**config.mk**
```make
export PLATFORM = ihp-sg13g2
export DESIGN_NAME = bidir_io_port
export DESIGN_NICKNAME = d
export VERILOG_FILES = /design/src/rtl/bidir_io_port.sv
export SDC_FILE = /design/constraint.sdc
export NUM_CORES = 1
export LEC_CHECK = 0
export BUFFER_PORTS_ARGS = -buffer_cell sg13g2_buf_2
export CORE_ASPECT_RATIO = 1.75
export CORE_MARGIN = 22
export CORE_UTILIZATION = 45
export DETAILED_ROUTE_END_ITERATION = 7
export PLACE_DENSITY = 0.77
export SKIP_CTS_REPAIR_TIMING = 1
export SYNTH_ARGS = -nofsm -noshare
export SYNTH_HDL_FRONTEND = slang
export SYNTH_SLANG_ARGS = --single-unit
```
**constraint.sdc**
```tcl
create_clock -name clk -period 0.9 [get_ports clk]
set_input_delay 0 -clock clk [delete_from_list [all_inputs] [get_ports clk]]
set_output_delay 0 -clock clk [all_outputs]
set_load 0.1 [all_outputs]
```
**src/rtl/bidir_io_port.sv**
```systemverilog
// WIDTH-bit bidirectional I/O port: output data register, turnaround-guarded tri-state mask, pad synchroniser.
// Optional edge interrupts are built when BIDIR_IO_PORT_EDGE_IRQ_EN is defined.
module bidir_io_port #(
  parameter int WIDTH       = 8,
  parameter int SYNC_STAGES = 2,
  parameter int TURN_CYCLES = 2
) (
  input  logic             clk,
  input  logic             reset,
  input  logic             data_wr,
  input  logic [WIDTH-1:0] data_in,
  input  logic             tri_wr,
  input  logic [WIDTH-1:0] tri_in,
  output logic [WIDTH-1:0] pad_o,
  output logic [WIDTH-1:0] pad_t,
  input  logic [WIDTH-1:0] pad_i,
  output logic [WIDTH-1:0] rd_data,
  output logic             busy,
  input  logic [WIDTH-1:0] irq_clr,
  output logic [WIDTH-1:0] irq_flags,
  output logic             irq
);

  typedef enum logic {
    IDLE,
    TURN
  } state_t;

  localparam logic [3:0] TURN_LOAD = 4'(TURN_CYCLES);

  state_t           state;
  logic [3:0]       turn_cnt;
  logic [WIDTH-1:0] pending;
  logic [WIDTH-1:0] enabling;
  logic [WIDTH-1:0] released_t;

  // Bits asked to go from high-Z to driven need the dead time; releases never wait.
  assign enabling   = pad_t & ~tri_in;
  assign released_t = pad_t | tri_in;

  // NOTE: registers are assigned with <= so every flop samples pre-edge values.
  always_ff @(posedge clk) begin
    if (reset) begin
      pad_o <= '0;
    end else if (data_wr) begin
      pad_o <= data_in;
    end
  end

  always_ff @(posedge clk) begin
    if (reset) begin
      state    <= IDLE;
      turn_cnt <= '0;
      pending  <= '0;
      pad_t    <= '1;
      busy     <= 1'b0;
    end else begin
      case (state)
        IDLE: begin
          if (tri_wr) begin
            if (enabling == '0 || TURN_CYCLES == 0) begin
              pad_t <= tri_in;
            end else begin
              pad_t    <= released_t;
              pending  <= tri_in;
              turn_cnt <= TURN_LOAD;
              busy     <= 1'b1;
              state    <= TURN;
            end
          end
        end
        TURN: begin
          if (tri_wr) begin
            // A new request restarts the full dead time; bits already driving stay driven.
            pad_t    <= released_t;
            pending  <= tri_in;
            turn_cnt <= TURN_LOAD;
          end else if (turn_cnt == 4'd1) begin
            pad_t    <= pending;
            turn_cnt <= '0;
            busy     <= 1'b0;
            state    <= IDLE;
          end else begin
            turn_cnt <= turn_cnt - 4'd1;
          end
        end
        default: begin
          state <= IDLE;
        end
      endcase
    end
  end

  logic [WIDTH-1:0] sync_q [SYNC_STAGES];

  // NOTE: synchroniser flops are reset explicitly so readback is defined right after reset.
  always_ff @(posedge clk) begin
    if (reset) begin
      for (int k = 0; k < SYNC_STAGES; k++) begin
        sync_q[k] <= '0;
      end
    end else begin
      sync_q[0] <= pad_i;
      for (int k = 1; k < SYNC_STAGES; k++) begin
        sync_q[k] <= sync_q[k-1];
      end
    end
  end

  assign rd_data = sync_q[SYNC_STAGES-1];

`ifdef BIDIR_IO_PORT_EDGE_IRQ_EN
  logic [WIDTH-1:0] rd_prev;
  logic [WIDTH-1:0] flags_next;

  // Set wins over a simultaneous clear.
  assign flags_next = (irq_flags & ~irq_clr) | (rd_data & ~rd_prev);

  always_ff @(posedge clk) begin
    if (reset) begin
      rd_prev   <= '0;
      irq_flags <= '0;
      irq       <= 1'b0;
    end else begin
      rd_prev   <= rd_data;
      irq_flags <= flags_next;
      irq       <= |flags_next;
    end
  end
`else
  logic unused_irq_clr;

  assign unused_irq_clr = ^irq_clr;
  assign irq_flags      = '0;
  assign irq            = 1'b0;
`endif

endmodule

```
==> results of run 1 <==
## worst max path at each step
stage / start / endpoint / slack (ns) / cells after the start
4_1_cts: pad_t[2] / pending[0] / -0.14 / 5
5_1_grt: pad_t[5] / turn_cnt[1] / -0.16 / 6
3_5_place_dp: pad_t[2] / pending[3] / -0.11 / 5
3_3_place_gp: pad_t[2] / pending[6] / -0.09 / 5
2_1_floorplan: pad_t[0] / turn_cnt[1] / -0.19 / 5
6_report: pad_t[4] / turn_cnt[1] / -0.12 / 6
## layer usage
layer   part of all wire  wire length [um]  global-route usage
Metal2              0.59              5180               0.178
Metal3              0.36              3150              0.0733
Metal4             0.058               514                   0
Metal5                 0                 0                   0
## kinds of logic after synthesis
logic type,share of synthesized area
AOI/OAI and AO/OA,0.0839
buffers and inverters,0.0797
DFF,0.532
muxes,0.0343
other,0.00343
and+or+nand+nor,0.267
## cell usage after synthesis, drive strengths merged
cell,instances
tielo,1
nor2,3
a21o,2
or2,1
inv,13
nand2b,8
tiehi,1
or3,1
a21oi,20
and3,8
o21ai,13
a221oi,1
nand4,9
dfrbpq,46
nor4,3
nor2b,28
nand2,18
buf,33
nand3,28
nor3,9
mux2,8
or4,2
a22oi,1
## power by group through the flow
stage / combinational, mW / sequential (mW) / clock, mW
2_1_floorplan: 0.326 / 2.96 / 0
3_3_place_gp: 0.545 / 2.87 / 0
3_5_place_dp: 0.555 / 2.88 / 0
4_1_cts: 0.557 / 2.84 / 0.906
5_1_grt: 0.663 / 2.85 / 1.00
6_report: 0.621 / 2.84 / 0.887
## stage by stage
stage	cell area, sq um	std cells	hold WS [ns]
after CTS	5410	396	-0.0910
final	5800	418	0.0164
after global placement	5220	378	0.154
after global routing	5800	418	0.00914
after detailed placement	5230	380	0.154
after floorplan	4650	310	0.0901
## layout by cell type (no fill, tap or decap), types with 3 or more instances in the layout
cell and count:
buf_2 60, buf_1 48, tiehi 46, dfrbpq_1 38, nand3_1 28, nor2b_1 20, a21oi_1 18, nand2_1 18
dlygate4sd3_1 18, inv_1 15, o21ai_1 13, buf_4 12, nand4_1 9, tielo 9, nor2b_2 8, mux2_1 8
and3_1 8, nor3_1 8, nand2b_1 8, dfrbpq_2 8, nor2_1 3
## worst register-to-register path, stage by stage (launching register included)
cell,delay [ns]
dfrbpq_2,0.19
nor2b_2,0.09
or4_1,0.25
buf_1,0.09
o21ai_1,0.09
buf_2,0.12
a221oi_1,0.07
## cell type report
| type | count | area [sq um] |
|---|---|---|
| clock buffers | 14 | 167 |
| clock inverters | 2 | 10.9 |
| fillers | 481 | 3310 |
| inverters | 13 | 70.8 |
| multi-input cells | 163 | 1660 |
| flip-flops and latches | 46 | 2270 |
| tie cells | 55 | 399 |
| repair buffers | 125 | 1220 |
## registers in the layout, indices dropped and copies added, names as in the netlist
name and count:
sync_q 16, pad_o 8, pad_t 8, pending 8, turn_cnt 4, busy 1, state 1
==> impl_metrics.yaml, run 1 <==
run_status:
  outcome: "finished with violations"
  violations: "negative setup slack"
synthesis:
  syn_avg_cell_area_sq_um: 16.5
  synth_largest_area_cell: "dfrbpq_1"
  yosysUniqueCellTypes: 28
  ys_seq_area_frac: 0.532
  synthTopCellsByArea: "dfrbpq_1 53%, nand3_1 6.0%, nor2b_1 5.4%, buf_1 4.6%, a21oi_1 4.1%"
  synthCells: 257
  ys_seq_elements: 46
  netlist_area_sq_mm: 0.00424
  ys_warn_count: 1
  synth.top_cell.area_share: 0.532
sta:
  drv_fanout: 0
  setup_ws_ns: -0.123
  post-route-period-util: 1.14
  final_max_slew_viol_count: 0
  setup_viol: 18
  report.final.hold_viol_count: 0
  fin_crit_ns: 1.02
  finalClockSkew_ns: 0.00901
  worst_slew_margin_rel: 0.905
  rsz0062_at_grt: "yes"
  final.setup.tns_ns: -1.20
  worstMarginPinSlew_ns: 0.237
  max_freq_mhz: 978
worst_setup_path:
  critical-path-top-delay-family: "simple AND/OR/NAND/NOR gates"
  path_cells: "nor2b_2 -> or4_1 -> buf_1 -> o21ai_1 -> buf_2 -> a221oi_1"
  path_buf_inv: 2
  max_stage_delay_ns: 0.25
  r2r_setup_slack_ns: -0.12
  worstPathRequired_ns: 1.00
  worstPathArrival_ns: 1.12
  path_max_fanout: 3
  start_kind: "flop"
  setup.worst_path.class: "flop to flop"
  slowest_stage: "or4_1"
  r2r_cells: 6
  r2r_end: "turn_cnt[1]"
  endpoint_kind: "flop"
  timing.rr.start: "pad_t[4]"
pwr:
  totalPowerFinal_mw: 4.35
  power.share.combinational: 0.143
  p_sw_mw: 0.891
  swShare: 0.205
  p_leak_nw: 239
  ir_drop_uv: 8000
  clockPowerShare: 0.204
  internal_power_mw: 3.46
  pwr-share-seq: 0.654
  p_per_area_mw_per_mm2: 751
floorplan:
  die_h_um: 172
  io_pins: 70
  tapCellCount: 0
  die_area_sq_mm: 0.0202
  core_area_sq_mm: 0.00910
  start_util: 0.466
  die_x_um: 117
  std_cell_rows: 33
placed_design:
  portBuffers: 52
  gp_congestion: 0.516
  place_ws_ns: -0.110
  dp_hpwl_mm: 6.93
flow_run:
  maxCapViolations: 0
min_path:
  holdPathEnd: "pad_o[1]"
  min_from: "data_wr"
  worst_hold_path.num_cells: 3
  hp-class: "input port to flop"
routing:
  first_iter_violations: 196
  drtPass1Iterations: 4
  wl_mm: 8.85
  viasPerCell: 5.19
  antenna_left: 0
  vias: 2169
  avgRoutedWirePerCell_um: 21.2
  route.detailed.drc: 0
clock_network:
  cts_max_level: 3
  cts_root_buf: "buf_4"
  cts_tree: "built"
  clkTransAtPathRegs_ns: 0.05
  clk_latency_ns: 0.23
  numCtsBuffers: 9
  cts_sinks: 46
  clockBufferDepth: 2
global_route:
  grt_antenna_before_repair: 0
  grt.overflow.total: 0
  grt_pass1_vias: 2023
  grt_pass1_wl_mm: 12.9
  grt_use_total: 0.0589
  grt_max_degree: 9
final_layout:
  drive_gt1_frac: 0.225
  final_nets: 449
  antennaDiodeCount: 0
  final_core_util: 0.637
  area_delta_synth_final_pct: 36.8
Note: power is estimated with default switching activity, not from simulation.
==> run 2: changes to the inputs <==
--- a/constraint.sdc
+++ b/constraint.sdc
@@ -3,2 +3,2 @@
 set_output_delay 0 -clock clk [all_outputs]
-set_load 0.1 [all_outputs]
+set_load 0.01 [all_outputs]
==> impl_metrics.yaml, run 2 (synthesized netlist as in run 1, its figures left out) <==
run_status:
  outcome: "finished with violations"
  violations: "negative setup slack"
sta:
  holdWs_ns: 0.0247
  max_freq_mhz: 1010
  finalClockSkew_ns: 0.00652
  drv_fanout: 0
  post-route-period-util: 1.11
  rsz0062_at_grt: "yes"
  report.final.hold_viol_count: 0
  setup_ws_ns: -0.0948
  worstMarginPinSlew_ns: 0.204
  final_max_slew_viol_count: 0
  fin_crit_ns: 0.995
  final.setup.tns_ns: -1.00
  setup_viol: 22
  worst_slew_margin_rel: 0.919
floorplan:
  tapCellCount: 0
  die_h_um: 172
  std_cell_rows: 33
  die_area_sq_mm: 0.0202
  start_util: 0.466
  die_x_um: 117
  core_area_sq_mm: 0.00910
  io_pins: 70
worst_setup_path:
  slowest_stage: "or4_1"
  setup.worst_path.class: "flop to flop"
  path_max_fanout: 5
  max_stage_delay_ns: 0.27
  worstPathArrival_ns: 1.09
  path_cells: "nor2b_2 -> or4_1 -> buf_4 -> o21ai_1 -> nand4_1"
  worstPathRequired_ns: 1.00
  r2r_setup_slack_ns: -0.09
  start_kind: "flop"
  endpoint_kind: "flop"
global_route:
  grt_antenna_before_repair: 0
  grt_max_degree: 9
  metal2_usage: 0.175
  grt_use_total: 0.0583
  grt_pass1_vias: 2032
  grt_use_metal3: 0.0735
  grtUsagemetal4: 0
  grt_pass1_wl_mm: 12.8
  grt.overflow.total: 0
  grt.busiest_layer: "Metal2"
final_layout:
  top_register: "sync_q"
  final-instance-count-excl-fill: 409
  layout.cells.most_common: "buf_2"
  final_cell_mix: "55 x buf_2, 46 x tiehi, 43 x buf_1"
  largest_reg_flops: 16
  final_nets: 440
  drive_gt1_frac: 0.215
  antennaDiodeCount: 0
  num-fill-cells: 490
  final_core_util: 0.631
  area_delta_synth_final_pct: 35.5
  finalInstanceArea_sq_mm: 0.00574
clock_network:
  cts_max_level: 3
  clockBufferDepth: 2
  cts_root_buf: "buf_4"
  numCtsBuffers: 9
  clkTransAtPathRegs_ns: 0.05
  cts_sinks: 46
  cts_tree: "built"
  clk_latency_ns: 0.23
placed_design:
  gp_congestion: 0.517
  placed_cells: 374
  dp_hpwl_mm: 6.69
  place_area_sq_mm: 0.00523
  portBuffers: 52
  place_ws_ns: -0.0836
routing:
  avgRoutedWirePerCell_um: 21.3
  first_iter_violations: 131
  drtPass1Iterations: 4
  route.detailed.drc: 0
  viasPerCell: 5.20
  antenna_left: 0
  wl_mm: 8.70
  vias: 2127
pwr:
  ir_drop_uv: 9930
  p_leak_nw: 239
  totalPowerFinal_mw: 4.16
  p_per_area_mw_per_mm2: 725
min_path:
  hp-class: "input port to flop"
flow_run:
  maxCapViolations: 0
==> run 2: changes by cell type in the layout (fill, tap and decap cells not counted), sizes merged <==
| cell | previous run | this run |
|---|---|---|
| buf | 121 | 112 |
==> run 2: report_power, final <==
part,internal (mW),switching (mW)
Clock,0.437,0.461
Sequential,2.82,0.0257
Combinational,0.201,0.220
==> run 2: worst max-delay path, delay by kind of cell, from the launching register on <==
family	cells	cell delay, ns
DFF	1	0.19
buffers and inverters	1	0.12
AOI/OAI and AO/OA	1	0.09
and+or+nand+nor	3	0.46
==> run 2: final timing paths <==
| check | start | end | depth (start not counted) |
|---|---|---|---|
| setup / recovery | pad_t[7] | pending[1] | 5 |
| hold / removal | tri_in[5] | pending[5] | 3 |
| setup reg to reg | pad_t[7] | pending[1] | 5 |
| hold reg to reg | sync_q[0][3] | sync_q[0][11] | 1 |
==> run 2: metal layers <==
layer   wire length, um  vias to the layer above  part of all wire
Metal1                -                     1141                 -
Metal3             3210                       58              0.37
Metal4              392                        0             0.045
Metal2             5090                      928              0.59
Metal5                0                        -                 0
==> run 2: area by class of cell <==
| class | instances | area, sq um | share of cell area |
|---|---|---|---|
| repair buffers | 116 | 1170 | 0.203 |
| multi-input cells | 163 | 1660 | 0.290 |
| clock inverters | 2 | 10.9 | 0.00190 |
| tie cells | 55 | 399 | 0.0695 |
| inverters | 13 | 70.8 | 0.0123 |
| clock buffers | 14 | 167 | 0.0291 |
| flip-flops and latches | 46 | 2260 | 0.394 |
==> run 3: changes to the inputs <==
Settings changed: CORE_ASPECT_RATIO 1.75 to 0.5.
==> impl_metrics.yaml, run 3 (synthesized netlist as in run 1, its figures left out) <==
run_status:
  outcome: "finished with violations"
  violations: "negative setup slack"
sta:
  fin_crit_ns: 1.03
  post-route-period-util: 1.14
  final_max_slew_viol_count: 0
  worstMarginPinSlew_ns: 0.208
  worst_slew_margin_rel: 0.917
  setup_viol: 22
  drv_fanout: 0
  report.final.hold_viol_count: 0
  rsz0062_at_grt: "yes"
  setup_ws_ns: -0.129
  final.setup.tns_ns: -1.44
  max_freq_mhz: 972
  finalClockSkew_ns: 0.00710
worst_setup_path:
  path_buf_inv: 2
  endpoint_kind: "flop"
  slowest_stage: "or4_1"
  r2r_cells: 6
  start_kind: "flop"
  critical-path-top-delay-family: "simple AND/OR/NAND/NOR gates"
  setup.worst_path.class: "flop to flop"
  max_stage_delay_ns: 0.23
  worstPathRequired_ns: 1.01
  path_depth: 6
  path_cells: "nor2b_2 -> or4_1 -> buf_1 -> o21ai_1 -> buf_2 -> a221oi_1"
  path_max_fanout: 3
  worstPathArrival_ns: 1.14
clock_network:
  cts_sinks: 46
  clockBufferDepth: 2
  clkTransAtPathRegs_ns: 0.05
  numCtsBuffers: 9
  cts_root_buf: "buf_4"
  cts_max_level: 3
  clk_latency_ns: 0.23
  cts_tree: "built"
final_layout:
  final_cell_mix: "59 x buf_2, 46 x tiehi, 45 x buf_1"
  layout.cells.most_common: "buf_2"
  antennaDiodeCount: 0
  multiInputGateArea_sq_mm: 0.00167
  largest_reg_flops: 16
  area_delta_synth_final_pct: 37.0
  final_nets: 447
  top_register: "sync_q"
  drive_gt1_frac: 0.226
  regArea_sq_mm: 0.00227
  num-fill-cells: 440
placed_design:
  portBuffers: 52
  gp_congestion: 0.546
  dp_hpwl_mm: 6.93
  place_ws_ns: -0.117
floorplan:
  core_area_sq_mm: 0.00879
  die_h_um: 113
  start_util: 0.482
  die_area_sq_mm: 0.0204
  die_x_um: 181
  tapCellCount: 0
  io_pins: 70
  std_cell_rows: 17
routing:
  wl_mm: 9.02
  drtPass1Iterations: 4
  metal3_length_mm: 3.55
  wl_metal4_um: 266
  antenna_left: 0
  viasPerCell: 5.07
  wirelength_metal2_mm: 5.20
  vias: 2108
  route.detailed.drc: 0
  avgRoutedWirePerCell_um: 21.7
  first_iter_violations: 138
global_route:
  grt_pass1_wl_mm: 13.4
  grt_use_total: 0.0581
  grt.overflow.total: 0
  grt_antenna_before_repair: 0
  grt_max_degree: 9
  grt_pass1_vias: 2111
min_path:
  hp-class: "input port to flop"
  worst_hold_path.num_cells: 3
flow_run:
  maxCapViolations: 0
pwr:
  p_leak_nw: 221
  p_per_area_mw_per_mm2: 720
  ir_drop_uv: 4420
## run 3: cell types whose count changed in the layout (fill, tap and decap cells not counted)
cell           change
a21oi_1            -1
a21oi_2            +1
buf_1              +2
buf_2              +4
buf_4              +1
buf_8              -1
dfrbpq_1           -2
dfrbpq_2           +2
dlygate4sd3_1      +1
nand2_1            +1
nand2_2            -1
## run 3: power breakdown
part | internal [mW] | switching, mW
logic | 0.204 | 0.226
clock network | 0.437 | 0.466
registers | 2.82 | 0.0277
## run 3: worst reg2reg max path, delay by kind of cell (launching register included)
family / cells / stage delay [ns]
AND/OR/NAND/NOR: 2 / 0.31
flip-flops: 1 / 0.19
AO/OA/AOI/OAI: 2 / 0.18
buffers and inverters: 2 / 0.21
## run 3: metal layers
layer,up-vias,part of all wire,global-route usage
Metal3,47,0.39,0.0852
Metal2,896,0.58,0.157
Metal1,1163,-,-
Metal5,-,0.00033,0
Metal4,2,0.029,0
## run 3: cell type report
class                      count  share of cell area
inverter                      13              0.0122
sequential                    46               0.390
clock inverter                 2             0.00188
timing repair buffer         123               0.211
clock buffer                  14              0.0288
multi-input combinational    163               0.287
tie                           55              0.0688
## run 3: path summary, 6_finish.rpt
kind | start | to | slack (ns)
setup / recovery | pad_t[0] | turn_cnt[1] | -0.13
hold / removal | tri_in[2] | pending[2] | 0.03
setup reg to reg | pad_t[0] | turn_cnt[1] | -0.13
hold reg to reg | sync_q[0][2] | sync_q[0][10] | 0.26
## run 3: stage by stage
stage / hold WS (ns) / util / std cells / cell area, sq um / total power, mW
after floorplan: 0.0901 / - / 310 / 4670 / 3.10
after global placement: 0.155 / 0.596 / 378 / 5240 / 3.22
after detailed placement: 0.156 / 0.596 / 378 / 5240 / 3.24
after CTS: -0.101 / 0.616 / 394 / 5410 / 4.15
after global routing: 0.0122 / 0.660 / 416 / 5810 / 4.32
final: 0.0252 / 0.660 / 416 / 5810 / 4.18
